==> src/rtl/rfile_pkg.sv <==
// Shared constants and types for the general-purpose register file.
//   RF_DATA_W  register width in bits
//   RF_ADDR_W  register address width
//   RF_DEPTH   number of registers (2**RF_ADDR_W)
//   rf_addr_t  register address type
//   rf_data_t  register data type
package rfile_pkg;

    localparam int RF_DATA_W = 32;
    localparam int RF_ADDR_W = 5;
    localparam int RF_DEPTH  = 1 << RF_ADDR_W;

    typedef logic [RF_ADDR_W-1:0] rf_addr_t;
    typedef logic [RF_DATA_W-1:0] rf_data_t;

endpackage

==> src/rtl/rfile_rdport.sv <==
// One combinational read port of the register file.
// It selects the addressed register and optionally forwards the in-flight
// write data. When R0_ZERO is set, it forces register 0 to read as zero.
// Ports:
//   addr        read address
//   regs        flattened register storage, entry i = register i
//   write_en    write enable of the write port (used for forwarding)
//   write_reg   write address of the write port (used for forwarding)
//   write_data  write data of the write port (forwarded value)
//   data        read result
module rfile_rdport
    import rfile_pkg::*;
#(
    parameter int DATA_W  = RF_DATA_W,
    parameter int ADDR_W  = RF_ADDR_W,
    parameter int R0_ZERO = 0,
    parameter int BYPASS  = 0
) (
    input  logic [ADDR_W-1:0]                      addr,
    input  logic [(1<<ADDR_W)-1:0][DATA_W-1:0]     regs,
    input  logic                                   write_en,
    input  logic [ADDR_W-1:0]                      write_reg,
    input  logic [DATA_W-1:0]                      write_data,
    output logic [DATA_W-1:0]                      data
);

    always_comb begin
        // NOTE: assign a default first so every path drives data; a missing
        // branch in always_comb would otherwise infer a latch.
        data = regs[addr];
        if (BYPASS != 0 && write_en && write_reg == addr) begin
            data = write_data;
        end
        // The zero register wins over forwarding: a dropped write must never
        // become visible, not even for one cycle.
        if (R0_ZERO != 0 && addr == '0) begin
            data = '0;
        end
    end

endmodule

==> src/rtl/rfile.sv <==
// General-purpose register file for the CPU datapath: 2**ADDR_W registers of
// DATA_W bits, two combinational read ports and one synchronous write port.
// Ports:
//   clk          clock; writes happen on the rising edge
//   rst          asynchronous active-low reset, clears every register
//   read_reg_1   read port 1 address
//   read_reg_2   read port 2 address
//   write_en     write enable, sampled at posedge clk
//   write_reg    write address
//   write_data   write data
//   read_data_1  contents of register read_reg_1
//   read_data_2  contents of register read_reg_2
module rfile
    import rfile_pkg::*;
#(
    parameter int DATA_W  = RF_DATA_W,
    parameter int ADDR_W  = RF_ADDR_W,
    parameter int R0_ZERO = 0,
    parameter int BYPASS  = 0
) (
    input  logic              clk,
    input  logic              rst,
    input  logic [ADDR_W-1:0] read_reg_1,
    input  logic [ADDR_W-1:0] read_reg_2,
    input  logic              write_en,
    input  logic [ADDR_W-1:0] write_reg,
    input  logic [DATA_W-1:0] write_data,
    output logic [DATA_W-1:0] read_data_1,
    output logic [DATA_W-1:0] read_data_2
);

    localparam int DEPTH = 1 << ADDR_W;

    logic [DEPTH-1:0][DATA_W-1:0] regs;
    logic                         write_ok;

    // With a hardwired zero register, writes to address 0 are dropped at the
    // source, so the storage for register 0 simply stays at its reset value.
    assign write_ok = write_en && !(R0_ZERO != 0 && write_reg == '0);

    // NOTE: the whole array sits on the async reset because the datapath
    // relies on every register reading as zero after reset; that rules out
    // mapping this storage onto a RAM macro without reset.
    always_ff @(posedge clk or negedge rst) begin
        if (!rst) begin
            regs <= '0;
        end else if (write_ok) begin
            // NOTE: non-blocking so same-edge readers of regs see the old value.
            regs[write_reg] <= write_data;
        end
    end

    rfile_rdport #(
        .DATA_W (DATA_W),
        .ADDR_W (ADDR_W),
        .R0_ZERO(R0_ZERO),
        .BYPASS (BYPASS)
    ) u_rdport_1 (
        .addr      (read_reg_1),
        .regs      (regs),
        .write_en  (write_en),
        .write_reg (write_reg),
        .write_data(write_data),
        .data      (read_data_1)
    );

    rfile_rdport #(
        .DATA_W (DATA_W),
        .ADDR_W (ADDR_W),
        .R0_ZERO(R0_ZERO),
        .BYPASS (BYPASS)
    ) u_rdport_2 (
        .addr      (read_reg_2),
        .regs      (regs),
        .write_en  (write_en),
        .write_reg (write_reg),
        .write_data(write_data),
        .data      (read_data_2)
    );

endmodule

==> config.mk <==
export PLATFORM = asap7
export DESIGN_NAME = rfile
export DESIGN_NICKNAME = d
export VERILOG_FILES = /design/src/rtl/rfile_pkg.sv /design/src/rtl/rfile_rdport.sv /design/src/rtl/rfile.sv
export SDC_FILE = /design/constraint.sdc
export NUM_CORES = 2
export LEC_CHECK = 0
export ABC_AREA = 1
export BUFFER_PORTS_ARGS = -buffer_cell BUFx2_ASAP7_75t_R
export CORE_MARGIN = 1
export CORE_UTILIZATION = 60
export CORNER = TC
export DETAILED_ROUTE_END_ITERATION = 10
export PLACE_DENSITY = 0.79
export SYNTH_ARGS = -nofsm -noshare
export SYNTH_HDL_FRONTEND = slang
export SYNTH_SLANG_ARGS = --single-unit
==> constraint.sdc <==
# times in ps, capacitances in fF
create_clock -name clk -period 290 [get_ports clk]
set_input_delay 29 -clock clk [delete_from_list [all_inputs] [get_ports clk]]
set_output_delay 29 -clock clk [all_outputs]
set_load 10 [all_outputs]
[Yosys cells after proc, flatten, opt, wreduce, memory -nomap -nowiden]
Cells that the tools add are included.
Word-level totals
  register bits: 1024
  bits of input ports: 50
Cells by class
  order comparisons: 4
  muxes and demuxes: 7
  reduce and logical (&&, ||, !) cells: 1
Operator list (count)
  $bwmux 1024: 1
  $bmux 32 s5: 2
  $demux 32 s5: 1
  $mux 32: 3
  $lt 5x6->1 const B: 3
  $ge 5x1->1 const B: 1
  $logic_and 1x1->1: 1

[Logic depth before layout (Yosys ltp)]
  depth after elaboration: 5
  gate-level depth with buffers: 11
  depth with buffers taken out: 7

[Modules after synthesis]
From an unflattened synthesis, not the netlist that was laid out.
Second synthesis, totals
  cell total of the unflattened synthesis: 9726
  area, all modules: 1255.294 µm²
Modules (own cells, without submodules)
  rfile: times used 1, cells an instance 5246, area each 803.460 µm²
  rfile_rdport: times used 2, cells an instance 2240, area each 225.917 µm²

[Least setup slack after synthesis]
OpenSTA, ideal clock, no wires.
  kind: input -> output
  start: in read_reg_2[0]
  end: out read_data_2[25]
  arrival time: 241.3 ps
  path slack: 19.7 ps
  stages: 10
  path buffers: 3
  cell sequence: BUFx6f INVx3 BUFx4f BUFx2 NAND2x1 AOI21x1 OAI21x1 AOI21x1 OAI21x1 NAND2x1
Between the ends
  longest elaborated chain between the ends: 2
Ends and longest elaborated chain
  start: declaration: RTL line rfile.sv:24  | input logic [ADDR_W-1:0] read_reg_2,
  $bmux 32 s5: RTL line rfile_rdport.sv:30  | data = regs[addr];
  $mux 32 (not written as such): RTL line rfile_rdport.sv:30
  end: declaration: RTL line rfile.sv:29  | output logic [DATA_W-1:0] read_data_2
Every way passes these cells. The select of a mux whose other input is x is not followed.

[Worst setup path after layout]
  start: reg regs[313] (netlist bit)
  end: out read_data_2[25]
Between the ends
  longest elaborated chain between the ends: 2
Ends and longest elaborated chain
  start: declaration: RTL line rfile.sv:34  | logic [DEPTH-1:0][DATA_W-1:0] regs;
  start signal: indexed assignment: RTL line rfile.sv:49  | regs[write_reg] <= write_data;
  $bmux 32 s5: RTL line rfile_rdport.sv:30
  $mux 32 (not written as such): RTL line rfile_rdport.sv:30
Every way passes these cells. The select of a mux whose other input is x is not followed.

==> metrics.txt <==
RSZ-0062 raised after global routing true; P&R area growth vs syn 14.1%; clk root buf BUFx16f; antenna cells 0; WP buf/inv 2; Hold Violations, Final 0; pwr/cell area approximately 11,000 mW/mm²; delay-heaviest family, CP flip-flops; crit-path cells AND2x2 > NOR2x1 > OAI21x1 > AOI21x1 > OAI21x1 > NAND2x1 > BUFx6f > BUFx12f; Worst Setup End Kind output pin; DR pass1 iterations 5; number of synthesized register bits 1,024; I/O pins approximately 110; worst-case clock buffer depth 3; Required @ worst endpoint ~260 ps; Cell Rows roughly 160; largest register by flop count regs; P_int roughly 8.4 mW; starting density of the core roughly three fifths; Iter 0 DRT Violations 1,917; Total Routed Length about 31,000 µm; Post-DP HPWL between 20,000 and 25,000 µm; YS warnings 1; via count 85,500; Placer Congestion 0.623; nets@finish 10,400; global-route wire length before repair approximately 46,000 µm; Pleak between 900 and 1000 nW; Setup CP Type reg2out; Rel. slew slack between 20% and 30%; post-route clock period utilization 124%; Yosys top cell by area DFFASRHQNx1; fin worst setup slack -69.6 ps; Area contributors post-synth DFFASRHQNx1 36%, NAND2x1 16%, AOI21x1 13%, NOR2x1 8.6%, AO21x1 8.1%; endpoints failing setup 64; Final min period 360 ps; max reg flops a little over 1,000; fmax ~2.8 GHz; power share of the clock group around 29%; Seq/Total Area, Yosys 35.6%; detailed-routing wirelength on M2 between 8000 and 9000 µm; worst hold path class in2reg; Critical R2R Launch regs[59]$_DFFE_PN0P_; worst slew pin tran around 250 ps; Die Width about 45 µm; Die ar. around 0.002 mm²; Crit. Startpoint regs[313]$_DFFE_PN0P_; Post-Place Worst Slack -58.3 ps; Final Max Tran Viols 0; clk sinks slightly above 1,000; CTS Buf Count between 50 and 60; Top Registers regs x1024; Psw ~5.1 mW; number of remaining DRC errors 0; largest net degree at the start of global routing around 90; Core ar. between 0.0015 and 0.002 mm²; Netlist cell types 21; HP Start write_data[22]; gr usage total 18.5%; Avg WL per Cell about 2.9 µm; Antenna Nets Post-Route 0; CP most frequent cell OAI21x1; Cells after Synth 8,944; Final Util 69.0%; CTS clk-pin slew, worst paths 19 ps; grt total ovfl 0; sw frac a little under two fifths; worst-path fanout max 3; skew final 0 ps; Clock Latency Late Sink between 90 and 100 ps; H-tree Lvls 2; total of max-cap violations 0; drt via density around 8; Mapped Avg Cell Area between 0.1 and 0.15 µm²; CTS tree built; top cell type's share of synthesized area between 30 and 40%; Comb pwr share roughly 37%; M4 WL post-DR roughly 5800 µm; Max IR drop VDD between 0.01 and 0.015 V; port bufs 113; layout cell share with drive strength beyond 1 16.7%; slowest stage delay, CP approximately 73 ps; WP data arrival between 300 and 400 ps; status finished, violations left; cell area after synthesis ~0.0011 mm²; crit start category register; failing checks setup timing; die height between 40 and 50 µm; number of global-route vias before repair roughly 75,000; Seq pwr share approximately 34%; CP max-delay cell DFFASRHQNx1; M3 Wirelength between 15,000 and 20,000 µm
==> layer usage <==
layer / vias to the layer above / share of wire (%) / GRT usage (%)
M7: - / 0.019 / 0.0358
M6: 2 / 0.10 / 0.0735
M5: 30 / 3.7 / 4.25
M4: 687 / 19 / 5.65
M3: 7933 / 50 / 39.2
M2: 47200 / 27 / 41.4
M1: 29700 / - / -
==> worst register-to-register path, delay by kind of cell (launching register included) <==
kind	cells	stage delay [ps]
AND/OR/NAND/NOR	1	11
flip-flops	1	62
AO/OA/AOI/OAI	1	24
buffers and inverters	3	60
==> synthesized netlist by cell type (all sizes together) <==
| cell type | number |
|---|---|
| NAND2 | 2030 |
| AOI21 | 1216 |
| NOR2 | 1074 |
| INV | 1057 |
| DFFASRHQN | 1024 |
| AO21 | 1010 |
| BUF | 738 |
| OAI21 | 704 |
| AND2 | 64 |
| OA21 | 14 |
| AND3 | 12 |
| TIEHI | 1 |
==> cell type report <==
type / instances / area [µm²]
Sequential cell: 1024 / 388
Tie cell: 1024 / 44.8
Multi-Input combinational cell: 6124 / 595
Clock inverter: 16 / 1.53
Inverter: 1057 / 54.2
Clock buffer: 88 / 29.8
Tap cell: 393 / 11.5
Fill cell: 9089 / 560
Timing Repair Buffer: 1012 / 120
==> final timing paths <==
kind / end / slack [ps] / depth (start not counted)
max: read_data_2[25] / -70 / 8
max reg2reg: regs[59]$_DFFE_PN0P_ / 119 / 5
min in group asynchronous: regs[346]$_DFFE_PN0P_ / 17 / 5
min: regs[278]$_DFFE_PN0P_ / 8 / 4
min reg2reg: regs[867]$_DFFE_PN0P_ / 73 / 2
max in group asynchronous: regs[209]$_DFFE_PN0P_ / 75 / 6
==> stage by stage <==
stage          total power, mW  setup TNS [ps]  area (µm²)  std cells  hold WS, ps
3_3_place_gp              9.19           -2689        1190      10500         37.3
6_report                  13.4           -3422        1250      10700         8.11
4_1_cts                   13.3           -4055        1240      10700        0.635
5_1_grt                   13.8           -4297        1250      10700         6.64
2_1_floorplan             8.44               0        1140       9967         7.84
3_5_place_dp              9.27           -2773        1190      10500         37.4
==> power by group through the flow <==
stage          sequential [mW]  combinational (mW)  clock [mW]
3_5_place_dp              4.59                4.68           0
4_1_cts                   4.58                4.88        3.86
2_1_floorplan             4.56                3.89           0
6_report                  4.59                4.96        3.88
3_3_place_gp              4.58                4.62           0
5_1_grt                   4.62                5.15        3.99
==> placed cells by master, fill, tap and decap left out, types with 449 or more instances in the layout <==
master       instances
AO21x1            1010
AOI21x1           1216
BUFx6f             449
DFFASRHQNx1       1024
INVx1              586
INVx2              461
NAND2x1           1971
NOR2x1            1073
OAI21x1            704
TIEHIx1           1024
==> cells by family after synthesis <==
logic type | synth area share [%]
simple gates | 25.7
compound gates | 28.7
buf+inv | 10.0
flops | 35.6
other cells | 0.00401
==> timing repair <==
action | 4_1_cts | 5_1_grt
endpoints found under the hold margin | 453 | 0
pin swaps | 254 | 110
hold buffers | 55 | 0
resized for setup | 566 | 115
setup buffers | 45 | 17
setup endpoints to repair | 64 | 64
No activity file was read; power rests on OpenSTA's default activity.
